**config.mk**
```make
export PLATFORM = ihp-sg13g2
export DESIGN_NAME = alu_request_arbiter
export DESIGN_NICKNAME = d
export VERILOG_FILES = /design/src/rtl/alu_request_arbiter.sv
export SDC_FILE = /design/constraint.sdc
export NUM_CORES = 1
export LEC_CHECK = 0
export ABC_AREA = 1
export BUFFER_PORTS_ARGS = -buffer_cell sg13g2_buf_2
export CAP_MARGIN = 25
export CORE_UTILIZATION = 52
export DETAILED_ROUTE_END_ITERATION = 8
export PLACE_DENSITY = 0.87
export SYNTH_ARGS = -nofsm -noshare
export SYNTH_HDL_FRONTEND = slang
export SYNTH_SLANG_ARGS = --single-unit
```
**constraint.sdc**
```tcl
create_clock -name clk -period 1.2 [get_ports clk]
set_input_delay 0.12 -clock clk [delete_from_list [all_inputs] [get_ports clk]]
set_output_delay 0.12 -clock clk [all_outputs]
set_load 0.01 [all_outputs]
```
**src/rtl/alu_request_arbiter.sv**
```systemverilog
// ----------------------------------------------------------------------------
// alu_request_arbiter
//
// Shares one combinational ALU (8-bit result) between two requesters.
// Requests are granted round-robin. The granted command is driven onto the
// ALU operand/opcode ports and held for SETTLE_CYCLES cycles. The ALU result
// is then captured and returned on a valid/ready response channel, tagged
// with the ID of the requester. Only one command is in flight at a time.
//
// Parameters
//   SETTLE_CYCLES  cycles operands are held on the ALU before capture (>=1)
//   CNT_WIDTH      width of the completed-operation counter
//
// Ports
//   clk, resetn                 clock (rising edge), async active-low reset
//   reqN_valid/op/a/b           requester N command (N = 0, 1)
//   reqN_ready                  requester N command accepted this cycle
//   alu_op/alu_a/alu_b          command driven to the shared ALU
//   alu_result                  combinational ALU output
//   rsp_valid/rsp_ready         response handshake
//   rsp_id                      requester that issued the command
//   rsp_data                    captured result (0 for illegal opcodes)
//   rsp_illegal                 opcode 6 or 7 was issued
//   op_count                    completed responses, wraps modulo 2^CNT_WIDTH
// ----------------------------------------------------------------------------
module alu_request_arbiter #(
    parameter int SETTLE_CYCLES = 1,
    parameter int CNT_WIDTH     = 8
) (
    input  logic                 clk,
    input  logic                 resetn,
    input  logic                 req0_valid,
    input  logic [2:0]           req0_op,
    input  logic [3:0]           req0_a,
    input  logic [3:0]           req0_b,
    output logic                 req0_ready,
    input  logic                 req1_valid,
    input  logic [2:0]           req1_op,
    input  logic [3:0]           req1_a,
    input  logic [3:0]           req1_b,
    output logic                 req1_ready,
    output logic [2:0]           alu_op,
    output logic [3:0]           alu_a,
    output logic [3:0]           alu_b,
    input  logic [7:0]           alu_result,
    output logic                 rsp_valid,
    input  logic                 rsp_ready,
    output logic                 rsp_id,
    output logic [7:0]           rsp_data,
    output logic                 rsp_illegal,
    output logic [CNT_WIDTH-1:0] op_count
);

    localparam int SC_W = (SETTLE_CYCLES > 1) ? $clog2(SETTLE_CYCLES) : 1;
    localparam logic [SC_W-1:0]      SC_LOAD = SC_W'(SETTLE_CYCLES - 1);
    localparam logic [SC_W-1:0]      SC_ONE  = SC_W'(1);
    localparam logic [CNT_WIDTH-1:0] CNT_ONE = CNT_WIDTH'(1);

    typedef enum logic [1:0] {
        S_IDLE   = 2'd0,
        S_SETTLE = 2'd1,
        S_RESP   = 2'd2
    } state_t;

    state_t          r_state;
    state_t          w_next_state;
    logic [SC_W-1:0] r_cnt;
    logic            r_rr;
    logic            r_id;

    logic            w_gnt_any;
    logic            w_gnt_id;
    logic            w_cnt_zero;
    logic            w_illegal;

    assign w_gnt_any  = req0_valid | req1_valid;
    // With both requesters valid the round-robin pointer decides; otherwise
    // the single valid requester wins (req1_valid alone selects ID 1).
    assign w_gnt_id   = (req0_valid & req1_valid) ? r_rr : req1_valid;
    assign w_cnt_zero = (r_cnt == '0);
    // Opcodes 6 and 7 are the only ones with both upper bits set.
    assign w_illegal  = alu_op[2] & alu_op[1];

    // State register
    always_ff @(posedge clk or negedge resetn) begin
        if (!resetn) begin
            r_state <= S_IDLE;
        end else begin
            r_state <= w_next_state;
        end
    end

    // Next-state logic
    always_comb begin
        w_next_state = r_state;
        case (r_state)
            S_IDLE:   if (w_gnt_any)  w_next_state = S_SETTLE;
            S_SETTLE: if (w_cnt_zero) w_next_state = S_RESP;
            S_RESP:   if (rsp_ready)  w_next_state = S_IDLE;
            default:                  w_next_state = S_IDLE;
        endcase
    end

    // Output decode: ready only in IDLE toward the granted requester;
    // rsp_valid is a pure decode of the RESP state register.
    always_comb begin
        req0_ready = 1'b0;
        req1_ready = 1'b0;
        rsp_valid  = 1'b0;
        case (r_state)
            S_IDLE: begin
                req0_ready = w_gnt_any & ~w_gnt_id;
                req1_ready = w_gnt_any &  w_gnt_id;
            end
            S_RESP:  rsp_valid = 1'b1;
            default: ;
        endcase
    end

    // Command latch, settle counter, response capture, counter and pointer.
    // alu_* only change on a grant, so they keep the last command otherwise.
    always_ff @(posedge clk or negedge resetn) begin
        if (!resetn) begin
            alu_op      <= 3'd0;
            alu_a       <= 4'd0;
            alu_b       <= 4'd0;
            r_id        <= 1'b0;
            r_cnt       <= '0;
            r_rr        <= 1'b0;
            rsp_id      <= 1'b0;
            rsp_data    <= 8'd0;
            rsp_illegal <= 1'b0;
            op_count    <= '0;
        end else begin
            case (r_state)
                S_IDLE: begin
                    if (w_gnt_any) begin
                        alu_op <= w_gnt_id ? req1_op : req0_op;
                        alu_a  <= w_gnt_id ? req1_a  : req0_a;
                        alu_b  <= w_gnt_id ? req1_b  : req0_b;
                        r_id   <= w_gnt_id;
                        r_cnt  <= SC_LOAD;
                    end
                end
                S_SETTLE: begin
                    if (w_cnt_zero) begin
                        rsp_data    <= w_illegal ? 8'd0 : alu_result;
                        rsp_illegal <= w_illegal;
                        rsp_id      <= r_id;
                    end else begin
                        r_cnt <= r_cnt - SC_ONE;
                    end
                end
                S_RESP: begin
                    if (rsp_ready) begin
                        op_count <= op_count + CNT_ONE;
                        // The requester just served loses priority next time.
                        r_rr     <= ~rsp_id;
                    end
                end
                default: ;
            endcase
        end
    end

endmodule

```
==> run summary, run 1 <==
Final Skew - 0.00398 ns
Vias in the first global route - 1260
Status - finished clean
Initial antenna violation count - 0
Initial Utilization - 54.4%
Syn_nets - 187
Distinct cell type count after synthesis - 17
Gr usage total - 6.76%
Synthesized area - 2590 µm²
DR vias - 1199
Share of layout cells above drive strength 1 - 34.9%
Yosys reg bits - 33
Detail Route Metal4 WL - 107 µm
PortBufs - 66
Commonest non-fill, non-tap cells in the layout - buf_2 (69), nand2_1 (46), dfrbpq_1 (33)
IO Count - 67
Syn Area/Cell - 17.1 µm²
Iter 0 DRT Violations - 91
# Taps - 0
Max-fanout violation count - 0
Commonest non-fill, non-tap cell in the layout - buf_2
Fmax - 0.893 GHz
Die extent in x - 106 µm
Num rows - 18
CTS clk-pin slew, worst paths - 0.04 ns
Power density over the cells - 1190 nW/µm²
Num CTS Buffers - 9
Critical Path Start Type - flop
Nets - 271
CTS tree - built
Tmin final - 1.12 ns
Area grow syn2layout - 31.3%
DR WL/cell - 21.5 µm
Core box area - 4770 µm²
CP max FO - 8
Area of the die - 11200 µm²
H-tree lvl count - 3
Slew Viols, Final - 0
Max Root-Sink Buffers - 2
Post-route non-filler standard cell count - 241
Vias per cell - 4.98
Sequential element share of the synthesized area - 62.3%
Ys Warns - 1
Gpl congestion - 0.559
Clk root buf - buf_4
CP required - 1.08 ns
Global-route wire length before repair - 7.91 mm
Largest net degree at the start of global routing - 9
Hpwl dp - 4.31 mm
Sink Count - 33
Placed insts - 225
Worst rel slew slack - 91.6%
Cells after Synth - 152
Peak VDD IR - 0.0210 V
Worst setup EP type - primary output
TNS Setup - 0 ns
DRC Markers - 0
Total power draw - 0.00406 W
Unrepaired setup endpoints after global routing - false
ANT nets after route - 0
1st-pass router iterations - 4
Post-placement cell area - 3230 µm²
Routed wl Metal3 - 2.30 mm
Die Ht - 106 µm
WS Path Type - flop to primary output
Clock Latency Late Sink - 0.21 ns
# diodes - 0
GRT overflow - 0
Endpoints failing setup - 0
Max-cap violation count - 0
Tcrit/Tclk final - 93.3%
Routed Metal2 length - 2.77 mm
Worst Path Arrival - 1.00 ns
Final Hold Fails - 0
Final instance area - 3410 µm²
Final WL - 5.18 mm
Hold Path Class - primary input to flop
Pin slew with the least headroom to its limit - 0.210 ns
Final Util - 71.4%
Cell leakage power - 106 nW
==> flip-flops by register name, summed over array words and instances (netlist names) <==
| signal | count |
|---|---|
| alu_op | 3 |
| rsp_id | 1 |
| r_rr | 1 |
| op_count | 8 |
| rsp_illegal | 1 |
| r_state | 2 |
| alu_a | 4 |
| r_id | 1 |
| alu_b | 4 |
| rsp_data | 8 |
==> report_power, final <==
group / total, W / internal (W) / switching, W
Clock: 0.000550 / 0.000292 / 0.000258
Combinational: 0.00111 / 0.000507 / 0.000604
Sequential: 0.00240 / 0.00218 / 0.000218
==> area by class of cell <==
class,instances,area (µm²)
multi-input combinational,98,838
clock inverter,7,38.1
clock buffer,9,131
timing repair buffer,77,684
fill,231,1360
sequential,33,1620
inverter,17,98.0
==> worst max-delay path, stage by stage, from the launching register on <==
cell,delay [ns]
dfrbpq_1,0.22
nor2_2,0.09
o21ai_1,0.09
nor2_2,0.13
buf_2,0.15
buf_2,0.10
==> per-layer routing <==
layer	part of all wire (%)	track usage (%)
Metal2	54	16.7
Metal3	44	11.0
Metal4	2.1	0
Metal5	0	0
==> cells in the mapped netlist, drive strengths merged <==
cell type / number / area, µm²
nor2b: 5 / 45.4
nor2: 8 / 72.6
xor2: 1 / 14.5
nand3: 13 / 118
inv: 17 / 98.0
nand2: 47 / 345
dfrbpq: 33 / 1620
o21ai: 13 / 118
buf: 4 / 41.7
xnor2: 4 / 58.1
nand4: 2 / 21.8
nor3: 2 / 18.1
a21oi: 3 / 27.2
==> path summary, 6_finish.rpt <==
kind	to	depth (start not counted)	from	slack, ns
worst min-delay path	r_state[1]	2	rsp_ready	0.06
worst max register to register	alu_a[3]	6	r_state[1]	0.24
min in group asynchronous	rsp_data[3]	1	resetn	0.12
max in group asynchronous	alu_b[2]	3	resetn	0.75
worst min register to register	rsp_data[3]	2	rsp_data[3]	0.29
worst max-delay path	req0_ready	5	r_state[1]	0.08
==> repair_timing <==
item                                   CTS  global route
setup endpoints to repair                0             2
setup buffers                            0             0
hold buffers                             0             0
gates resized for setup                  0             2
endpoints found under the hold margin    0             0
==> metrics by stage <==
stage	setup slack, ns	hold WS [ns]
floorplan	0.361	0.201
global placement	0.271	0.269
detailed placement	0.241	0.277
CTS	0.0340	0.0583
global route	0.00969	0.0535
finish	0.0804	0.0646
==> kinds of logic (layout without fill, tap and decap cells) <==
kind of cell | Yosys count | after routing | share of synthesized area [%]
AND/OR/NAND/NOR | 77 | 77 | 23.9
flip-flops | 33 | 33 | 62.3
buffers and inverters | 21 | 110 | 5.38
AO/OA/AOI/OAI | 16 | 16 | 5.59
XOR/XNOR | 5 | 5 | 2.80
(Power assumes the default switching activity.)
==> inputs of run 2 (changes only) <==
Settings changed: CORE_ASPECT_RATIO from default to 1.2.
==> run summary, run 2 (same netlist as run 1, synthesis figures left out) <==
Hpwl dp - 4.21 mm (was 4.31 mm)
Endpoints failing setup - 0 (unchanged)
Worst rel slew slack - 91.7% (was 91.6%)
Detail Route Metal4 WL - 76 µm (was 107 µm)
Global-route wire length before repair - 7.85 mm (was 7.91 mm)
Multi-input logic area - 838 µm² (unchanged)
Nets - 272 (was 271)
1st-pass router iterations - 4 (unchanged)
Num rows - 20 (was 18)
CTS clk-pin slew, worst paths - 0.04 ns (about the same)
Max Root-Sink Buffers - 2 (unchanged)
Commonest non-fill, non-tap cells in the layout - buf_2 (69), nand2_1 (46), dfrbpq_1 (33) (unchanged)
Worst Path Arrival - 0.97 ns (was 1.00 ns)
Final Skew - 0.00658 ns (was 0.00398 ns)
Sink Count - 33 (unchanged)
Max-cap violation count - 0 (unchanged)
Area grow syn2layout - 31.5% (was 31.3%)
Post-placement cell area - 3240 µm² (was 3230 µm²)
Vias in the first global route - 1294 (was 1260)
Area of the die - 11200 µm² (about the same)
# diodes - 0 (unchanged)
Core box area - 4830 µm² (was 4770 µm²)
H-tree lvl count - 3 (unchanged)
Final Hold Fails - 0 (unchanged)
CP max FO - 8 (unchanged)
Initial Utilization - 53.8% (was 54.4%)
Gpl congestion - 0.579 (was 0.559)
GRT overflow - 0 (unchanged)
Final instance area - 3410 µm² (about the same)
Largest net degree at the start of global routing - 9 (unchanged)
Commonest non-fill, non-tap cell in the layout - buf_2 (unchanged)
Share of layout cells above drive strength 1 - 34.7% (was 34.9%)
Storage cell area - 1620 µm² (unchanged)
Routed wl Metal3 - 2.46 mm (was 2.30 mm)
Clk root buf - buf_4 (unchanged)
# Taps - 0 (unchanged)
CTS tree - built (unchanged)
Unrepaired setup endpoints after global routing - false (unchanged)
Biggest regs - op_count (8), rsp_data (8) (unchanged)
Final WL - 5.12 mm (was 5.18 mm)
Power density over the cells - 1180 nW/µm² (was 1190 nW/µm²)
FILL cells - 242 (was 231)
Tmin final - 1.09 ns (was 1.12 ns)
Clock Latency Late Sink - 0.22 ns (was 0.21 ns)
DR WL/cell - 21.1 µm (was 21.5 µm)
Routed Metal2 length - 2.58 mm (was 2.77 mm)
Max-fanout violation count - 0 (unchanged)
IO Count - 67 (unchanged)
Pin slew with the least headroom to its limit - 0.208 ns (was 0.210 ns)
Worst setup EP type - primary output (unchanged)
DR vias - 1217 (was 1199)
Num CTS Buffers - 9 (unchanged)
Iter 0 DRT Violations - 54 (was 91)
Gr usage total - 6.65% (was 6.76%)
Slew Viols, Final - 0 (unchanged)
Fmax - 0.914 GHz (was 0.893 GHz)
ANT nets after route - 0 (unchanged)
WS Path Type - flop to primary output (unchanged)
PortBufs - 66 (unchanged)
Cell leakage power - 108 nW (was 106 nW)
TNS Setup - 0 ns (unchanged)
Critical Path Start Type - flop (unchanged)
Hold Path Class - primary input to flop (unchanged)
Tcrit/Tclk final - 91.2% (was 93.3%)
Peak VDD IR - 0.0118 V (was 0.0210 V)
Die Ht - 112 µm (was 106 µm)
CP required - 1.08 ns (about the same)
DRC Markers - 0 (unchanged)
Initial antenna violation count - 0 (unchanged)
Die extent in x - 99.5 µm (was 106 µm)
Vias per cell - 5.03 (was 4.98)
Status - finished clean (unchanged)
Post-CTS setup buffer count - 0 (unchanged)
[run 2: report_power, final]
group / switching [W] / total (W) / internal, W
Sequential: 0.000202 / 0.00238 / 0.00218
Combinational: 0.000597 / 0.00110 / 0.000508
Clock: 0.000266 / 0.000558 / 0.000292
Total: 0.00107 / 0.00404 / 0.00298
[run 2: area by class of cell]
type                    instances  share of cell area (%)
multi-input cells              98                    24.6
repair buffers                 78                    20.3
clock buffers                   9                    3.83
clock inverters                 7                    1.12
inverters                      17                    2.87
flip-flops and latches         33                    47.4
[run 2: worst paths after layout]
| check | end | depth (start not counted) | slack (ns) | startpoint |
|---|---|---|---|---|
| max in group asynchronous | r_state[0] | 3 | 0.65 | resetn |
| min | r_state[1] | 2 | 0.06 | rsp_ready |
| min reg2reg | op_count[7] | 1 | 0.29 | op_count[7] |
| min in group asynchronous | rsp_data[5] | 1 | 0.11 | resetn |
| max reg2reg | alu_a[1] | 6 | 0.25 | r_state[0] |
| max | req1_ready | 6 | 0.11 | r_rr |
[run 2: layer usage]
layer	global-route usage (%)	up-vias	share of wire [%]
Metal4	0.131	0	1.5
Metal5	0	-	0
Metal2	15.3	526	50
Metal3	11.5	11	48
Metal1	-	680	-
[run 2: per-stage QoR]
stage	std cells	util [%]	hold slack [ns]	setup slack, ns	power, W
after floorplan	152	-	0.201	0.361	0.00297
after global placement	226	67.1	0.269	0.280	0.00348
after detailed placement	226	67.1	0.273	0.238	0.00353
after CTS	242	70.6	0.0612	0.0381	0.00408
after global routing	242	70.7	0.0588	0.0260	0.00430
final	242	70.7	0.0607	0.105	0.00404
[run 2: worst max-delay path: stages (launching register included)]
cell      delay (ns)
dfrbpq_1        0.19
nor2b_1         0.04
nor2b_1         0.09
nand2_1         0.09
inv_1           0.11
buf_2           0.14
buf_2           0.10
[run 2: repair_timing]
action	CTS	global route
hold endpoints to repair	0	0
resized for setup	0	2
hold buffers	0	0
endpoints found under the setup margin	0	2
==> inputs of run 3 (changes only) <==
Settings changed: CELL_PAD_IN_SITES_DETAIL_PLACEMENT from default to 1, CELL_PAD_IN_SITES_GLOBAL_PLACEMENT from default to 1, CORE_UTILIZATION 52 to 39, PLACE_DENSITY 0.87 to default, PLACE_DENSITY_LB_ADDON from default to 0.1, TNS_END_PERCENT from default to 5.
==> run summary, run 3 (same netlist as run 1, synthesis figures left out) <==
Status - finished clean (unchanged)
PortBufs - 66 (unchanged)
Detail Route Metal4 WL - 24 µm (was 76 µm)
1st-pass router iterations - 4 (unchanged)
Commonest non-fill, non-tap cells in the layout - buf_2 (68), nand2_1 (45), dfrbpq_1 (33) (was buf_2 (69), nand2_1 (46), dfrbpq_1 (33))
Routed wl Metal3 - 2.37 mm (was 2.46 mm)
Area grow syn2layout - 31.7% (was 31.5%)
CP max FO - 8 (unchanged)
Post-CTS setup buffer count - 0 (unchanged)
Commonest non-fill, non-tap cell in the layout - buf_2 (unchanged)
Multi-input logic area - 842 µm² (was 838 µm²)
TNS Setup - 0 ns (unchanged)
Endpoints failing setup - 0 (unchanged)
Gpl congestion - 0.564 (was 0.579)
HP Start - alu_result[0] (was rsp_ready)
Tmin final - 1.10 ns (was 1.09 ns)
Initial Utilization - 40.4% (was 53.8%)
Worst rel slew slack - 90.8% (was 91.7%)
Worst Path Arrival - 0.98 ns (was 0.97 ns)
IO Count - 67 (unchanged)
Area of the die - 13600 µm² (was 11200 µm²)
Vias per cell - 5.08 (was 5.03)
Final Skew - 0.00462 ns (was 0.00658 ns)
Die Ht - 124 µm (was 112 µm)
Worst setup path start - r_state[1] (was r_rr)
Critical Path Start Type - flop (unchanged)
FILL cells - 462 (was 242)
Fmax - 0.908 GHz (was 0.914 GHz)
Tcrit/Tclk final - 91.7% (was 91.2%)
Gr usage total - 6.24% (was 6.65%)
Slew Viols, Final - 0 (unchanged)
Initial antenna violation count - 0 (unchanged)
ANT nets after route - 0 (unchanged)
Unrepaired setup endpoints after global routing - false (unchanged)
Sink Count - 33 (unchanged)
H-tree lvl count - 3 (unchanged)
CTS clk-pin slew, worst paths - 0.04 ns (about the same)
Iter 0 DRT Violations - 54 (unchanged)
CP required - 1.08 ns (about the same)
Final WL - 5.78 mm (was 5.12 mm)
DR WL/cell - 23.9 µm (was 21.1 µm)
Hold Path Class - primary input to flop (unchanged)
Storage cell area - 1620 µm² (unchanged)
Biggest regs - op_count (8), rsp_data (8) (unchanged)
Die extent in x - 109 µm (was 99.5 µm)
Share of layout cells above drive strength 1 - 35.1% (was 34.7%)
Final Util - 53.2% (was 70.7%)
Worst flop-to-flop path startpoint - r_state[1] (was r_state[0])
CTS tree - built (unchanged)
DRC Markers - 0 (unchanged)
Num CTS Buffers - 9 (unchanged)
Post-placement cell area - 3240 µm² (unchanged)
Pin slew with the least headroom to its limit - 0.230 ns (was 0.208 ns)
Power density over the cells - 1200 nW/µm² (was 1180 nW/µm²)
Placed insts - 226 (unchanged)
DR vias - 1229 (was 1217)
Max-cap violation count - 0 (unchanged)
Post-route non-filler standard cell count - 242 (unchanged)
Peak VDD IR - 0.00862 V (was 0.0118 V)
# Taps - 0 (unchanged)
Worst setup EP type - primary output (unchanged)
Hpwl dp - 4.76 mm (was 4.21 mm)
Cell leakage power - 183 nW (was 108 nW)
Final Hold Fails - 0 (unchanged)
Max-fanout violation count - 0 (unchanged)
# diodes - 0 (unchanged)
GRT overflow - 0 (unchanged)
Vias in the first global route - 1397 (was 1294)
Num rows - 23 (was 20)
Clk root buf - buf_4 (unchanged)
WS Path Type - flop to primary output (unchanged)
Max Root-Sink Buffers - 2 (unchanged)
Core box area - 6430 µm² (was 4830 µm²)
Routed Metal2 length - 3.38 mm (was 2.58 mm)
Clock Latency Late Sink - 0.22 ns (about the same)
Largest net degree at the start of global routing - 9 (unchanged)
Nets - 272 (unchanged)
Max layer used - Metal4 (unchanged)
Final instance area - 3420 µm² (was 3410 µm²)
Global-route wire length before repair - 9.08 mm (was 7.85 mm)
run 3: layout make-up:
type	count	area share, %
clock buffer	9	3.82
clock inverter	7	1.12
multi-input combinational	98	24.6
timing repair buffer	78	20.2
sequential	33	47.3
inverter	17	2.92
run 3: path summary, 6_finish.rpt:
check,to,slack (ns),depth (start not counted)
min in group asynchronous,alu_a[3],0.13,1
worst max-delay path,req0_ready,0.1,5
worst max register to register,op_count[2],0.24,5
worst min-delay path,rsp_data[0],0.07,3
max in group asynchronous,op_count[2],0.77,2
worst min register to register,op_count[7],0.28,1
run 3: through the flow:
step	total power (W)	setup WS, ns	hold slack, ns
after global placement	0.00349	0.256	0.275
after detailed placement	0.00357	0.249	0.279
final	0.00408	0.0991	0.0726
after CTS	0.00414	0.0366	0.0629
after floorplan	0.00297	0.361	0.201
after global routing	0.00435	0.00275	0.0540
run 3: report_power, final:
part	internal (W)	switching, W
logic	0.000510	0.000634
clock network	0.000292	0.000272
registers	0.00218	0.000198
run 3: layer usage:
metal / up-vias / GRT usage [%]
Metal1: 687 / -
Metal2: 538 / 17.8
Metal3: 4 / 8.46
Metal4: 0 / 0
Metal5: - / 0
run 3: critical path, cell delays in order, from the launching register on:
cell	delay (ns)
dfrbpq_1	0.23
nor2_2	0.08
o21ai_1	0.09
nor2_2	0.12
buf_2	0.14
buf_2	0.10
run 3: timing repair:
item	4_1_cts	5_1_grt
setup endpoints to repair	0	2
hold buffers	0	0
endpoints found under the hold margin	0	0
resized for setup	0	3
